--- config.mk ---
export PLATFORM = asap7
export DESIGN_NAME = watch_time_counter_flat
export DESIGN_NICKNAME = d
export VERILOG_FILES = /design/src/rtl/watch_pkg.sv /design/src/rtl/watch_time_counter_if.sv /design/src/rtl/watch_sec_prescaler.sv /design/src/rtl/watch_time_counter.sv /design/src/flat_wrapper.sv
export SDC_FILE = /design/constraint.sdc
export NUM_CORES = 1
export LEC_CHECK = 0
export BUFFER_PORTS_ARGS = -buffer_cell BUFx2_ASAP7_75t_R
export CAP_MARGIN = 5
export CORE_ASPECT_RATIO = 0.8
export CORE_MARGIN = 1
export CORE_UTILIZATION = 50
export CORNER = WC
export CTS_CLUSTER_DIAMETER = 25
export DETAILED_ROUTE_END_ITERATION = 16
export GPL_TIMING_DRIVEN = 0
export PLACE_DENSITY = 0.79
export SLEW_MARGIN = 15
export SYNTH_ARGS = -nofsm -noshare
export SYNTH_HDL_FRONTEND = slang
export SYNTH_SLANG_ARGS = --single-unit
--- constraint.sdc ---
# times in ps, capacitances in fF
create_clock -name clk -period 770 [get_ports clk]
set_input_delay 115.5 -clock clk [delete_from_list [all_inputs] [get_ports clk]]
set_output_delay 115.5 -clock clk [all_outputs]
set_load 0.5 [all_outputs]
--- src/rtl/watch_pkg.sv ---
// Shared widths, bin_time slice positions and the month-length helper for the watch calendar.
// February gets 29 days in leap years only when WATCH_LEAP_YEAR_EN is defined.
package watch_pkg;

  localparam int YEAR_W     = 12;
  localparam int FIELD_W    = 8;
  localparam int BIN_TIME_W = 52;

  localparam int YEAR_HI   = 51;
  localparam int YEAR_LO   = 40;
  localparam int MONTH_HI  = 39;
  localparam int MONTH_LO  = 32;
  localparam int DAY_HI    = 31;
  localparam int DAY_LO    = 24;
  localparam int HOUR_HI   = 23;
  localparam int HOUR_LO   = 16;
  localparam int MINUTE_HI = 15;
  localparam int MINUTE_LO = 8;
  localparam int SECOND_HI = 7;
  localparam int SECOND_LO = 0;

  function automatic logic [FIELD_W-1:0] max_date(input logic [FIELD_W-1:0] month,
                                                  input logic [YEAR_W-1:0]  year);
    logic                is_leap;
    logic [FIELD_W-1:0]  md;
`ifdef WATCH_LEAP_YEAR_EN
    is_leap = ((year % 12'd4) == 12'd0 && (year % 12'd100) != 12'd0) || (year % 12'd400) == 12'd0;
`else
    // Year only matters for the leap rule, which is compiled out here.
    is_leap = 1'b0 & year[0];
`endif
    case (month)
      8'd2:                    md = is_leap ? 8'd29 : 8'd28;
      8'd4, 8'd6, 8'd9, 8'd11: md = 8'd30;
      default:                 md = 8'd31;
    endcase
    return md;
  endfunction

endpackage

--- src/rtl/watch_time_counter_if.sv ---
// Set-block <-> calendar-core connection: load strobe, packed set time, hold, and the live time fields.
interface watch_time_counter_if;
  import watch_pkg::*;

  logic                  en_time;
  logic [BIN_TIME_W-1:0] bin_time;
  logic                  hold;
  logic [YEAR_W-1:0]     year;
  logic [FIELD_W-1:0]    month;
  logic [FIELD_W-1:0]    day;
  logic [FIELD_W-1:0]    hour;
  logic [FIELD_W-1:0]    minute;
  logic [FIELD_W-1:0]    second;
  logic                  sec_pulse;

  modport master (
    output en_time, bin_time, hold,
    input  year, month, day, hour, minute, second, sec_pulse
  );

  modport slave (
    input  en_time, bin_time, hold,
    output year, month, day, hour, minute, second, sec_pulse
  );

endinterface

--- src/rtl/watch_sec_prescaler.sv ---
// Divides clk down to a one-cycle tick every CLK_FREQ cycles; tick is combinational off the count.
// clr restarts the count at 0, hold freezes it and suppresses tick.
module watch_sec_prescaler #(
  parameter int CLK_FREQ = 50_000_000
) (
  input  logic clk,
  input  logic rst,
  input  logic clr,
  input  logic hold,
  output logic tick
);

  localparam int              CNT_W = (CLK_FREQ > 1) ? $clog2(CLK_FREQ) : 1;
  localparam logic [CNT_W-1:0] TERM = CNT_W'(CLK_FREQ - 1);

  logic [CNT_W-1:0] cnt;

  assign tick = !hold && (cnt == TERM);

  always_ff @(posedge clk) begin
    if (rst) begin
      cnt <= '0;
    end else if (clr) begin
      cnt <= '0;
    end else if (!hold) begin
      cnt <= tick ? '0 : cnt + 1'b1;
    end
  end

endmodule

--- src/rtl/watch_time_counter.sv ---
// Calendar/clock core: loads a sanitised set time, advances one second per prescaler tick with full carry.
// Outputs are registered (1-cycle load latency); hold freezes everything but a load. Leap years: WATCH_LEAP_YEAR_EN.
module watch_time_counter
  import watch_pkg::*;
#(
  parameter int                CLK_FREQ   = 50_000_000,
  parameter logic [YEAR_W-1:0] RESET_YEAR = 12'd2024
) (
  input  logic                 clk,
  input  logic                 rst,
  watch_time_counter_if.slave  tif
);

  localparam logic [YEAR_W-1:0] YEAR_MAX = {YEAR_W{1'b1}};

  logic                tick;
  logic [YEAR_W-1:0]   year_q;
  logic [FIELD_W-1:0]  month_q, day_q, hour_q, minute_q, second_q;
  logic                pulse_q;

  watch_sec_prescaler #(
    .CLK_FREQ (CLK_FREQ)
  ) u_prescaler (
    .clk  (clk),
    .rst  (rst),
    .clr  (tif.en_time),
    .hold (tif.hold),
    .tick (tick)
  );

  // Load path: clamp every field into a legal calendar value before it reaches the registers.
  logic [YEAR_W-1:0]  ld_year, s_year;
  logic [FIELD_W-1:0] ld_month, ld_day, ld_hour, ld_minute, ld_second;
  logic [FIELD_W-1:0] s_month, s_day, s_hour, s_minute, s_second, ld_md;

  assign ld_year   = tif.bin_time[YEAR_HI:YEAR_LO];
  assign ld_month  = tif.bin_time[MONTH_HI:MONTH_LO];
  assign ld_day    = tif.bin_time[DAY_HI:DAY_LO];
  assign ld_hour   = tif.bin_time[HOUR_HI:HOUR_LO];
  assign ld_minute = tif.bin_time[MINUTE_HI:MINUTE_LO];
  assign ld_second = tif.bin_time[SECOND_HI:SECOND_LO];

  always_comb begin
    s_year   = (ld_year == '0) ? 12'd1 : ld_year;
    s_month  = (ld_month == 8'd0 || ld_month > 8'd12) ? 8'd1 : ld_month;
    ld_md    = max_date(s_month, s_year);
    s_day    = (ld_day == 8'd0) ? 8'd1 : ((ld_day > ld_md) ? ld_md : ld_day);
    s_hour   = (ld_hour   > 8'd23) ? 8'd0 : ld_hour;
    s_minute = (ld_minute > 8'd59) ? 8'd0 : ld_minute;
    s_second = (ld_second > 8'd59) ? 8'd0 : ld_second;
  end

  // Advance path: the whole carry chain settles combinationally so outputs jump straight to the next second.
  logic               sec_wrap, min_wrap, hr_wrap, day_wrap, mon_wrap;
  logic [FIELD_W-1:0] cur_md;
  logic [YEAR_W-1:0]  nx_year;
  logic [FIELD_W-1:0] nx_month, nx_day, nx_hour, nx_minute, nx_second;

  always_comb begin
    cur_md    = max_date(month_q, year_q);
    sec_wrap  = (second_q == 8'd59);
    min_wrap  = sec_wrap && (minute_q == 8'd59);
    hr_wrap   = min_wrap && (hour_q == 8'd23);
    day_wrap  = hr_wrap && (day_q >= cur_md);
    mon_wrap  = day_wrap && (month_q == 8'd12);

    nx_second = sec_wrap ? 8'd0 : second_q + 8'd1;
    nx_minute = minute_q;
    nx_hour   = hour_q;
    nx_day    = day_q;
    nx_month  = month_q;
    nx_year   = year_q;
    if (sec_wrap) nx_minute = min_wrap ? 8'd0 : minute_q + 8'd1;
    if (min_wrap) nx_hour   = hr_wrap  ? 8'd0 : hour_q + 8'd1;
    if (hr_wrap)  nx_day    = day_wrap ? 8'd1 : day_q + 8'd1;
    if (day_wrap) nx_month  = mon_wrap ? 8'd1 : month_q + 8'd1;
    if (mon_wrap) nx_year   = (year_q == YEAR_MAX) ? 12'd1 : year_q + 12'd1;
  end

  always_ff @(posedge clk) begin
    if (rst) begin
      year_q   <= RESET_YEAR;
      month_q  <= 8'd1;
      day_q    <= 8'd1;
      hour_q   <= 8'd0;
      minute_q <= 8'd0;
      second_q <= 8'd0;
      pulse_q  <= 1'b0;
    end else if (tif.en_time) begin
      year_q   <= s_year;
      month_q  <= s_month;
      day_q    <= s_day;
      hour_q   <= s_hour;
      minute_q <= s_minute;
      second_q <= s_second;
      pulse_q  <= 1'b0;
    end else if (tif.hold) begin
      pulse_q  <= 1'b0;
    end else if (tick) begin
      year_q   <= nx_year;
      month_q  <= nx_month;
      day_q    <= nx_day;
      hour_q   <= nx_hour;
      minute_q <= nx_minute;
      second_q <= nx_second;
      pulse_q  <= 1'b1;
    end else begin
      pulse_q  <= 1'b0;
    end
  end

  assign tif.year      = year_q;
  assign tif.month     = month_q;
  assign tif.day       = day_q;
  assign tif.hour      = hour_q;
  assign tif.minute    = minute_q;
  assign tif.second    = second_q;
  assign tif.sec_pulse = pulse_q;

endmodule

--- src/flat_wrapper.sv ---
// flat-port wrapper written by rule: the top's interface ports become plain ports
module watch_time_counter_flat import watch_pkg::*;
#(
  parameter int                CLK_FREQ   = 50_000_000,
  parameter logic [YEAR_W-1:0] RESET_YEAR = 12'd2024
)
  (clk, rst, tif_en_time, tif_bin_time, tif_hold, tif_year, tif_month, tif_day, tif_hour, tif_minute, tif_second, tif_sec_pulse);
  watch_time_counter_if tif_i ();
  input  logic clk;
  input  logic rst;
  input wire logic [$bits(tif_i.en_time)-1:0] tif_en_time;
  input wire logic [$bits(tif_i.bin_time)-1:0] tif_bin_time;
  input wire logic [$bits(tif_i.hold)-1:0] tif_hold;
  output wire logic [$bits(tif_i.year)-1:0] tif_year;
  output wire logic [$bits(tif_i.month)-1:0] tif_month;
  output wire logic [$bits(tif_i.day)-1:0] tif_day;
  output wire logic [$bits(tif_i.hour)-1:0] tif_hour;
  output wire logic [$bits(tif_i.minute)-1:0] tif_minute;
  output wire logic [$bits(tif_i.second)-1:0] tif_second;
  output wire logic [$bits(tif_i.sec_pulse)-1:0] tif_sec_pulse;
  assign tif_i.en_time = tif_en_time;
  assign tif_i.bin_time = tif_bin_time;
  assign tif_i.hold = tif_hold;
  assign tif_year = tif_i.year;
  assign tif_month = tif_i.month;
  assign tif_day = tif_i.day;
  assign tif_hour = tif_i.hour;
  assign tif_minute = tif_i.minute;
  assign tif_second = tif_i.second;
  assign tif_sec_pulse = tif_i.sec_pulse;
  watch_time_counter #(.CLK_FREQ(CLK_FREQ), .RESET_YEAR(RESET_YEAR)) u_core (.clk(clk), .rst(rst), .tif(tif_i));
endmodule
==> run_results.csv, run 1 <==
group,metric,value,unit
place,port_buffers,108,
synth,synth_cell_types,36,
global_routing,gr-total-overflow,0,
final_layout,fill_cells,757,
synth,async_reset_ff_share,0,%
die,die_x,15.4,um
synth,yosys_register_bits,79,
synth,seq_area_frac_synth,32.3,%
hold_path,hp-start,"tif_bin_time[19]",
power,ir_worst_vdd,1.07,mV
critical_path,ff2ff_path_depth,10,
sta,fin_skew,6.85,ps
die,die_area,195,um^2
clock_tree,htree_levels,3,
detailed_routing,drt_iter0_drc,201,
detailed_routing,via_per_inst,7.63,
sta,tns,0,ps
place,dpl.hpwl,1.33,mm
sta,max_freq,1570,MHz
power,power.density,2570,nW/um^2
synth,ys.flop_type,"DFFHQNx1",
synth,netlist_area,71.4,um^2
sta,period_needed,636,ps
final_layout,n_antenna_cell,0,
critical_path,r2r_start,"u_core.u_prescaler.cnt[0]$_SDFFE_PP0N_",
global_routing,grt_pass1_vias,5540,
detailed_routing,wl_per_cell,2.13,um
final_layout,nNetsFinal,766,
detailed_routing,drcViolationCount,0,
sta,finalHoldViolations,0,
critical_path,crit_required,848,ps
clock_tree,cts.path.max_buffers,2,
clock_tree,cts_buffers,9,
sta,setup_viol,0,
final_layout,multiInputGateArea,41.6,um^2
global_routing,grt_max_degree,14,
detailed_routing,ant_nets,0,
power,p_leak,1100,nW
die,core,140,um^2
synth,synthCells,591,
clock_tree,ctsHoldBuffers,0,
final_layout,seq_area,23.0,um^2
critical_path,start_kind,"flip-flop",
critical_path,crit_path_start,"u_core.u_prescaler.cnt[0]$_SDFFE_PP0N_",
critical_path,r2r_end,"u_core.u_prescaler.cnt[23]$_SDFFE_PP0N_",
clock_tree,cts.clk_slew.worst_paths,36,ps
global_routing,use_m3,18.9,%
clock_tree,clock-sinks,79,
global_routing,gr-usage-m2,25.6,%
sta,final_max_slew_viol_count,0,
critical_path,end_kind,"flip-flop",
global_routing,grt-busiest-layer,"M2",
critical_path,crit_end,"u_core.u_prescaler.cnt[23]$_SDFFE_PP0N_",
synth,synth_warnings,1,
final_layout,stdcell_count,793,
sta,tightest_slew,120,ps
global_routing,grtUsageTotal,10.4,%
detailed_routing,finalWirelength,1.69,mm
detailed_routing,dr.pass1.iters,4,
sta,relSlewSlack,62.6,%
die,rows,39,
synth,synth.avg_cell_area,0.121,um^2
final_layout,drive_gt1_share,40.1,%
critical_path,critical_path_class,"flip-flop to flip-flop",
critical_path,cp_max_fo,8,
sta,rsz0062_at_grt,"no",
status,run_status,"completed",
sta,post-route-period-util,82.6,%
job,max-cap-violations,0,
global_routing,grt_pass1_wl,2.60,mm
synth,syn_nets,647,
detailed_routing,vias,6049,
final_layout,area_delta_synth_final,17.9,%
die,ioPinCount,109,
clock_tree,cts_tree,"built",
clock_tree,cts_setup_buffers,0,
die,fp.dieH,12.7,um
place,placedCellCount,777,
place,gp_congestion,0.611,
critical_path,regToRegSetupSlack,134,ps
power,p_total,0.216,mW
clock_tree,clockRootBuffer,"BUFx4",
hold_path,hold_path_class,"input pin to flip-flop",
global_routing,grt.m4_usage,3.72,%
clock_tree,cts-resized-gates,0,
clock_tree,insertion_delay,96,ps
die,initial_utilization,51.0,%
critical_path,worst_ep_arrival_time,714,ps
## flip-flops by register name, summed over array words and instances, names as in the netlist
name,count
u_core.tif.month,8
u_core.tif.minute,8
u_core.u_prescaler.cnt,26
u_core.tif.hour,8
u_core.tif.day,8
u_core.tif.year,12
u_core.tif.sec_pulse,1
u_core.tif.second,8
## cells in the mapped netlist (2+ instances only)
library cell | number | area (um^2)
AND2x2 | 26 | 2.27
AND3x1 | 33 | 2.89
AND4x1 | 14 | 1.43
AND5x1 | 5 | 0.583
AO21x1 | 29 | 2.54
AO221x1 | 12 | 1.75
AO22x1 | 3 | 0.394
AO32x1 | 8 | 0.933
AOI211x1 | 6 | 1.05
AOI21x1 | 5 | 0.583
AOI221x1 | 5 | 1.02
BUFx2 | 41 | 2.99
DFFHQNx1 | 79 | 23.0
INVx1 | 77 | 3.37
NAND2x1 | 34 | 2.97
NAND3x1 | 2 | 0.321
NOR2x1 | 21 | 1.84
NOR3x1 | 3 | 0.481
OA211x2 | 29 | 3.38
OA21x2 | 16 | 1.63
OA33x2 | 5 | 0.729
OAI21x1 | 24 | 2.80
OAI22x1 | 3 | 0.437
OR2x2 | 24 | 2.10
OR3x1 | 38 | 3.32
OR4x1 | 21 | 2.14
OR5x1 | 5 | 0.583
XNOR2x2 | 9 | 1.44
XOR2x2 | 7 | 1.12
## cell families (layout without fill, tap and decap cells)
kind of cell | after synthesis | in the layout | synth area share [%]
buffers and inverters | 121 | 245 | 9.40
flip-flops | 79 | 79 | 32.3
AO/OA/AOI/OAI | 148 | 148 | 25.1
AND/OR/NAND/NOR | 226 | 226 | 29.3
XOR/XNOR | 17 | 17 | 3.84
## where the power goes
| group | switching (mW) | leakage (nW) | internal (mW) |
|---|---|---|---|
| sequential | 0.00257 | 210 | 0.0976 |
| combinational | 0.0149 | 837 | 0.0142 |
| clock | 0.0339 | 50.3 | 0.0518 |
| total | 0.0514 | 1100 | 0.164 |
## worst min-delay path by stage
| stage | end | slack [ps] | cells after the start |
|---|---|---|---|
| after floorplan | u_core.tif.day[4]$_SDFFE_PP0P_ | 82 | 1 |
| after global placement | u_core.tif.day[4]$_SDFFE_PP0P_ | 85 | 1 |
| after detailed placement | u_core.tif.day[4]$_SDFFE_PP0P_ | 86 | 1 |
| after CTS | u_core.tif.hour[3]$_SDFFE_PP0P_ | 62 | 3 |
| after global routing | u_core.tif.hour[3]$_SDFFE_PP0P_ | 60 | 3 |
| final | u_core.tif.hour[3]$_SDFFE_PP0P_ | 66 | 3 |
## per-layer routing
layer / up-vias / wire length (um)
M1: 2324 / -
M2: 3149 / 677
M3: 493 / 744
M4: 83 / 210
M5: 0 / 61
M6: 0 / 0
M7: - / 0
## worst max-delay path, stage by stage, from the launching register on
cell	delay, ps
DFFHQNx1	107
OR4x1	76
OR5x1	79
BUFx3	42
OR4x1	77
OR3x1	56
BUFx6f	35
OR3x1	58
OAI21x1	21
OA211x2	43
BUFx4f	25
## cell usage in the layout, fill, tap and decap left out, types with 12 or more instances in the layout
cell / n
DFFHQNx1: 79
AO221x1: 12
INVx1: 77
AND4x1: 14
BUFx2: 149
AND2x2: 26
NOR2x1: 21
OR3x1: 38
OAI21x1: 24
OR2x2: 24
NAND2x1: 34
AND3x1: 33
OR4x1: 21
AO21x1: 29
OA211x2: 29
OA21x2: 16
## metrics by stage
step	hold slack, ps	area [um^2]	setup slack (ps)	utilization (%)
floorplan	81.6	71.4	166	-
global placement	84.8	81.5	117	58.3
detailed placement	86.0	81.5	111	58.3
CTS	62.4	84.1	140	60.1
global route	60.1	84.1	126	60.1
finish	65.7	84.1	134	60.1
## cell type report
type | count | share of cell area [%]
Buffer | 44 | 3.97
Clock buffer | 15 | 3.00
Clock inverter | 1 | 0.0867
Inverter | 77 | 4.00
Multi-Input combinational cell | 391 | 49.5
Sequential cell | 79 | 27.4
Tap cell | 78 | 2.70
Timing Repair Buffer | 108 | 9.36
(Power assumes the default switching activity.)
==> run 2: changes to the inputs <==
- clock period: 770 -> 620 ps (I/O delays scaled with it)
==> run_results.csv, run 2 (same netlist as run 1, synthesis figures left out) <==
group,metric,value,unit
final_layout,seq_area,23.0,um^2
final_layout,multiInputGateArea,41.7,um^2
sta,tns,0,ps
detailed_routing,ant_nets,0,
detailed_routing,wl_m4,206,um
place,port_buffers,108,
sta,setup_slack,16.0,ps
clock_tree,ctsHoldBuffers,0,
critical_path,crit_path_start,"u_core.u_prescaler.cnt[1]$_SDFFE_PP0N_",
die,die_area,195,um^2
critical_path,crit_end,"u_core.u_prescaler.cnt[23]$_SDFFE_PP0N_",
final_layout,largest_reg_flops,26,
final_layout,nNetsFinal,776,
power,ir_worst_vdd,1.33,mV
place,placedCellCount,777,
place,gp_congestion,0.611,
detailed_routing,finalWirelength,1.71,mm
final_layout,fin_util,60.7,%
detailed_routing,drcViolationCount,0,
global_routing,grt_pass1_wl,2.61,mm
power,p_total,0.268,mW
die,fp.dieH,12.7,um
place,dpl_worst_slack,-16.9,ps
critical_path,critical_path_class,"flip-flop to flip-flop",
die,rows,39,
critical_path,ff2ff_path_depth,10,
final_layout,drive_gt1_share,41.4,%
clock_tree,clockRootBuffer,"BUFx4",
final_layout,layout_commonest_cell,"BUFx2",
critical_path,worst_ep_arrival_time,682,ps
clock_tree,cts.path.max_buffers,2,
sta,max_freq,1660,MHz
final_layout,largest-register,"u_core.u_prescaler.cnt",
sta,tightest_slew,108,ps
critical_path,cp_max_fo,8,
final_layout,stdcell_area,84.9,um^2
global_routing,grtUsageTotal,10.4,%
sta,hold-worst-slack,43.0,ps
global_routing,grt_pass1_vias,5564,
die,core,140,um^2
critical_path,start_kind,"flip-flop",
clock_tree,cts_tree,"built",
detailed_routing,wl_m2,685,um
clock_tree,cts_buffers,9,
place,dpl.hpwl,1.33,mm
final_layout,stdcell_count,803,
detailed_routing,drt_iter0_drc,139,
detailed_routing,wl_per_cell,2.13,um
sta,final_max_slew_viol_count,0,
status,run_status,"completed",
sta,fin_skew,6.63,ps
clock_tree,clock-sinks,79,
sta,relSlewSlack,66.3,%
sta,finalHoldViolations,0,
global_routing,gr-total-overflow,0,
global_routing,grt_max_degree,14,
job,max-cap-violations,0,
clock_tree,insertion_delay,95,ps
sta,period_needed,604,ps
power,power.density,3160,nW/um^2
final_layout,area_delta_synth_final,18.9,%
sta,post-route-period-util,97.4,%
detailed_routing,dr_wl_m3,755,um
die,die_x,15.4,um
detailed_routing,vias,6055,
final_layout,n_antenna_cell,0,
critical_path,end_kind,"flip-flop",
detailed_routing,via_per_inst,7.54,
critical_path,regToRegSetupSlack,16,ps
die,ioPinCount,109,
hold_path,hold_path_class,"input pin to flip-flop",
die,initial_utilization,51.0,%
final_layout,final_cell_mix,"159 x BUFx2, 79 x DFFHQNx1, 77 x INVx1",
critical_path,r2r_end,"u_core.u_prescaler.cnt[23]$_SDFFE_PP0N_",
clock_tree,htree_levels,3,
critical_path,r2r_start,"u_core.u_prescaler.cnt[1]$_SDFFE_PP0N_",
power,p_leak,1110,nW
detailed_routing,dr.pass1.iters,4,
place,placed_area,81.5,um^2
clock_tree,cts.clk_slew.worst_paths,37,ps
sta,setup_viol,0,
sta,rsz0062_at_grt,"no",
final_layout,fill_cells,749,
critical_path,crit_required,698,ps
## run 2: cell types whose count changed in the layout (fill, tap and decap cells not counted), sizes merged
cell,change
BUF,+10
## run 2: final cells by class
class / count / share of cell area, %
clock inverter: 1 / 0.0859
clock buffer: 15 / 2.97
buffer: 44 / 3.93
timing repair buffer: 118 / 10.1
multi-input combinational: 391 / 49.1
sequential: 79 / 27.1
tap: 78 / 2.68
inverter: 77 / 3.97
## run 2: repair_timing
item,in CTS,in global routing
gates resized for setup,1,2
setup buffers,2,8
pin swaps,1,2
setup endpoints to repair,3,5
## run 2: metal layers
| layer | global-route usage (%) | share of wire (%) |
|---|---|---|
| M2 | 25.6 | 40 |
| M3 | 19.0 | 44 |
| M4 | 3.72 | 12 |
| M5 | 3.03 | 3.6 |
| M6 | 0 | 0.059 |
| M7 | 0 | 0 |
## run 2: power breakdown
part	internal (mW)	switching [mW]
logic	0.0177	0.0187
registers	0.121	0.00312
clock network	0.0643	0.0424
## run 2: worst min-delay path by stage
stage | startpoint | to | slack (ps) | cells after the start
after floorplan | u_core.tif.day[4]$_SDFFE_PP0P_ | u_core.tif.day[4]$_SDFFE_PP0P_ | 82 | 1
after global placement | u_core.tif.day[4]$_SDFFE_PP0P_ | u_core.tif.day[4]$_SDFFE_PP0P_ | 85 | 1
after detailed placement | u_core.tif.day[4]$_SDFFE_PP0P_ | u_core.tif.day[4]$_SDFFE_PP0P_ | 86 | 1
after CTS | tif_bin_time[19] | u_core.tif.hour[3]$_SDFFE_PP0P_ | 40 | 3
after global routing | tif_bin_time[19] | u_core.tif.hour[3]$_SDFFE_PP0P_ | 38 | 3
final | tif_bin_time[19] | u_core.tif.hour[3]$_SDFFE_PP0P_ | 43 | 3
## run 2: worst max-delay path, stage by stage (launching register included)
cell and delay (ps):
DFFHQNx1 97, OR4x1 67, OR5x1 77, BUFx3 37, OR4x1 73, OR3x1 55, BUFx6f 35, OR3x1 58
OAI21x1 21, OA211x2 43, BUFx4f 25
==> run 3: changes to the inputs <==
- CTS_BUF_LIST: unset -> BUFx4_ASAP7_75t_R
==> run_results.csv, run 3 (same netlist as run 1, synthesis figures left out) <==
group,metric,value,unit
detailed_routing,top_layer_used,"M5",
sta,hold-worst-slack,43.5,ps
sta,rsz0062_at_grt,"no",
critical_path,r2r_end,"u_core.tif.month[5]$_SDFFE_PP0P_",
job,max-cap-violations,0,
critical_path,cp_max_fo,9,
sta,tightest_slew,100,ps
final_layout,largest_reg_flops,26,
die,initial_utilization,51.0,%
final_layout,nNetsFinal,776,
power,power.density,2720,nW/um^2
sta,relSlewSlack,68.7,%
place,dpl.hpwl,1.33,mm
sta,max_freq,1660,MHz
status,run_status,"completed",
die,fp.dieH,12.7,um
sta,tns,0,ps
detailed_routing,dr_wl_m3,755,um
detailed_routing,drt_iter0_drc,177,
critical_path,end_kind,"flip-flop",
place,placedCellCount,777,
die,rows,39,
place,gp_congestion,0.611,
sta,finalHoldViolations,0,
detailed_routing,wl_m2,676,um
hold_path,hold_path_end,"u_core.tif.hour[3]$_SDFFE_PP0P_",
final_layout,n_antenna_cell,0,
final_layout,final_cell_mix,"159 x BUFx2, 79 x DFFHQNx1, 77 x INVx1",
detailed_routing,drcViolationCount,0,
clock_tree,clockRootBuffer,"BUFx4",
sta,final_max_slew_viol_count,0,
detailed_routing,via_per_inst,7.62,
detailed_routing,dr.pass1.iters,6,
final_layout,stdcell_count,803,
clock_tree,clock-sinks,79,
critical_path,critical_path_class,"flip-flop to flip-flop",
power,ir_worst_vdd,1.09,mV
detailed_routing,wl_per_cell,2.14,um
global_routing,grtUsageTotal,10.4,%
die,core,140,um^2
clock_tree,insertion_delay,95,ps
die,ioPinCount,109,
die,die_x,15.4,um
global_routing,grt_pass1_wl,2.61,mm
critical_path,slowest_stage,"DFFHQNx1",
final_layout,layout_commonest_cell,"BUFx2",
detailed_routing,ant_nets,0,
detailed_routing,wl_m4,216,um
critical_path,crit_required,696,ps
critical_path,crit_chain,"OR4x1 > NOR2x1 > AND4x1 > AO21x2 > OA211x2 > BUFx2 > AO21x1 > OA211x2 > BUFx2",
final_layout,drive_gt1_share,41.2,%
critical_path,critPathMaxStageDelay,112,ps
critical_path,worst_ep_arrival_time,679,ps
global_routing,gr-total-overflow,0,
sta,post-route-period-util,97.3,%
critical_path,regToRegSetupSlack,16,ps
die,die_area,195,um^2
critical_path,ff2ff_path_depth,9,
hold_path,hp-start,"tif_bin_time[19]",
global_routing,grt_max_degree,14,
final_layout,fin_util,59.8,%
sta,fin_skew,6.57,ps
hold_path,hold_depth,3,
clock_tree,htree_levels,3,
clock_tree,cts.clk_slew.worst_paths,38,ps
clock_tree,cts.path.max_buffers,2,
hold_path,hold_path_class,"input pin to flip-flop",
detailed_routing,vias,6118,
global_routing,grt_pass1_vias,5576,
clock_tree,cts_buffers,9,
final_layout,area_delta_synth_final,17.2,%
critical_path,r2r_start,"u_core.u_prescaler.cnt[20]$_SDFFE_PP0N_",
sta,period_needed,604,ps
sta,setup_viol,0,
final_layout,largest-register,"u_core.u_prescaler.cnt",
place,port_buffers,108,
power,p_leak,1080,nW
critical_path,start_kind,"flip-flop",
clock_tree,cts_tree,"built",
detailed_routing,finalWirelength,1.72,mm
==> run 3: what timing repair did <==
action / CTS / global route
resized for setup: 0 / 2
setup buffers: 2 / 8
endpoints found under the hold margin: 0 / 0
gates cloned: 0 / 0
pin swaps: 1 / 2
endpoints found under the setup margin: 2 / 6
hold buffers: 0 / 0
==> run 3: worst max-delay path, delay by kind of cell, from the launching register on <==
| kind | cells | cell delay, ps |
|---|---|---|
| AOI/OAI and AO/OA | 4 | 194 |
| DFF | 1 | 112 |
| and+or+nand+nor | 3 | 199 |
| buffers and inverters | 2 | 75 |
==> run 3: cell type report <==
class                      count  area (um^2)
clock buffer                   9        0.919
fill                         756         56.2
buffer                        44         3.34
sequential                    79         23.0
inverter                      77         3.37
clock inverter                 7        0.481
tap                           78         2.27
timing repair buffer         118         8.60
multi-input combinational    391         41.6
==> run 3: how the worst max path moves through the flow <==
| stage | to | slack, ps | start |
|---|---|---|---|
| 2_1_floorplan | u_core.u_prescaler.cnt[23]$_SDFFE_PP0N_ | 16 | u_core.u_prescaler.cnt[0]$_SDFFE_PP0N_ |
| 4_1_cts | u_core.tif.month[5]$_SDFFE_PP0P_ | 0.02 | u_core.u_prescaler.cnt[20]$_SDFFE_PP0N_ |
| 3_5_place_dp | u_core.u_prescaler.cnt[23]$_SDFFE_PP0N_ | -17 | tif_hold |
| 3_3_place_gp | u_core.u_prescaler.cnt[23]$_SDFFE_PP0N_ | -10 | tif_hold |
| 6_report | u_core.tif.month[5]$_SDFFE_PP0P_ | 16 | u_core.u_prescaler.cnt[20]$_SDFFE_PP0N_ |
| 5_1_grt | u_core.tif.minute[3]$_SDFFE_PP0P_ | 0.2 | u_core.u_prescaler.cnt[20]$_SDFFE_PP0N_ |
==> run 3: through the flow <==
| step | instance area [um^2] | setup WS, ps | power (mW) |
|---|---|---|---|
| after global placement | 81.5 | -10.1 | 0.166 |
| final | 83.7 | 16.5 | 0.228 |
| after floorplan | 71.4 | 15.7 | 0.153 |
| after global routing | 83.7 | 0.186 | 0.234 |
| after detailed placement | 81.5 | -16.9 | 0.166 |
| after CTS | 83.0 | 0.0225 | 0.228 |
==> run 3: metal layers <==
| metal | GRT usage (%) | vias to the layer above |
|---|---|---|
| M1 | - | 2344 |
| M2 | 25.4 | 3186 |
| M3 | 19.1 | 510 |
| M4 | 3.60 | 78 |
| M5 | 3.22 | 0 |
| M6 | 0 | 0 |
| M7 | 0 | - |
==> run 3: power breakdown <==
| part | switching [mW] | total [mW] | internal [mW] | leakage [nW] |
|---|---|---|---|---|
| clock | 0.0422 | 0.0658 | 0.0236 | 21.6 |
| combinational | 0.0187 | 0.0373 | 0.0177 | 853 |
| sequential | 0.00310 | 0.125 | 0.121 | 210 |
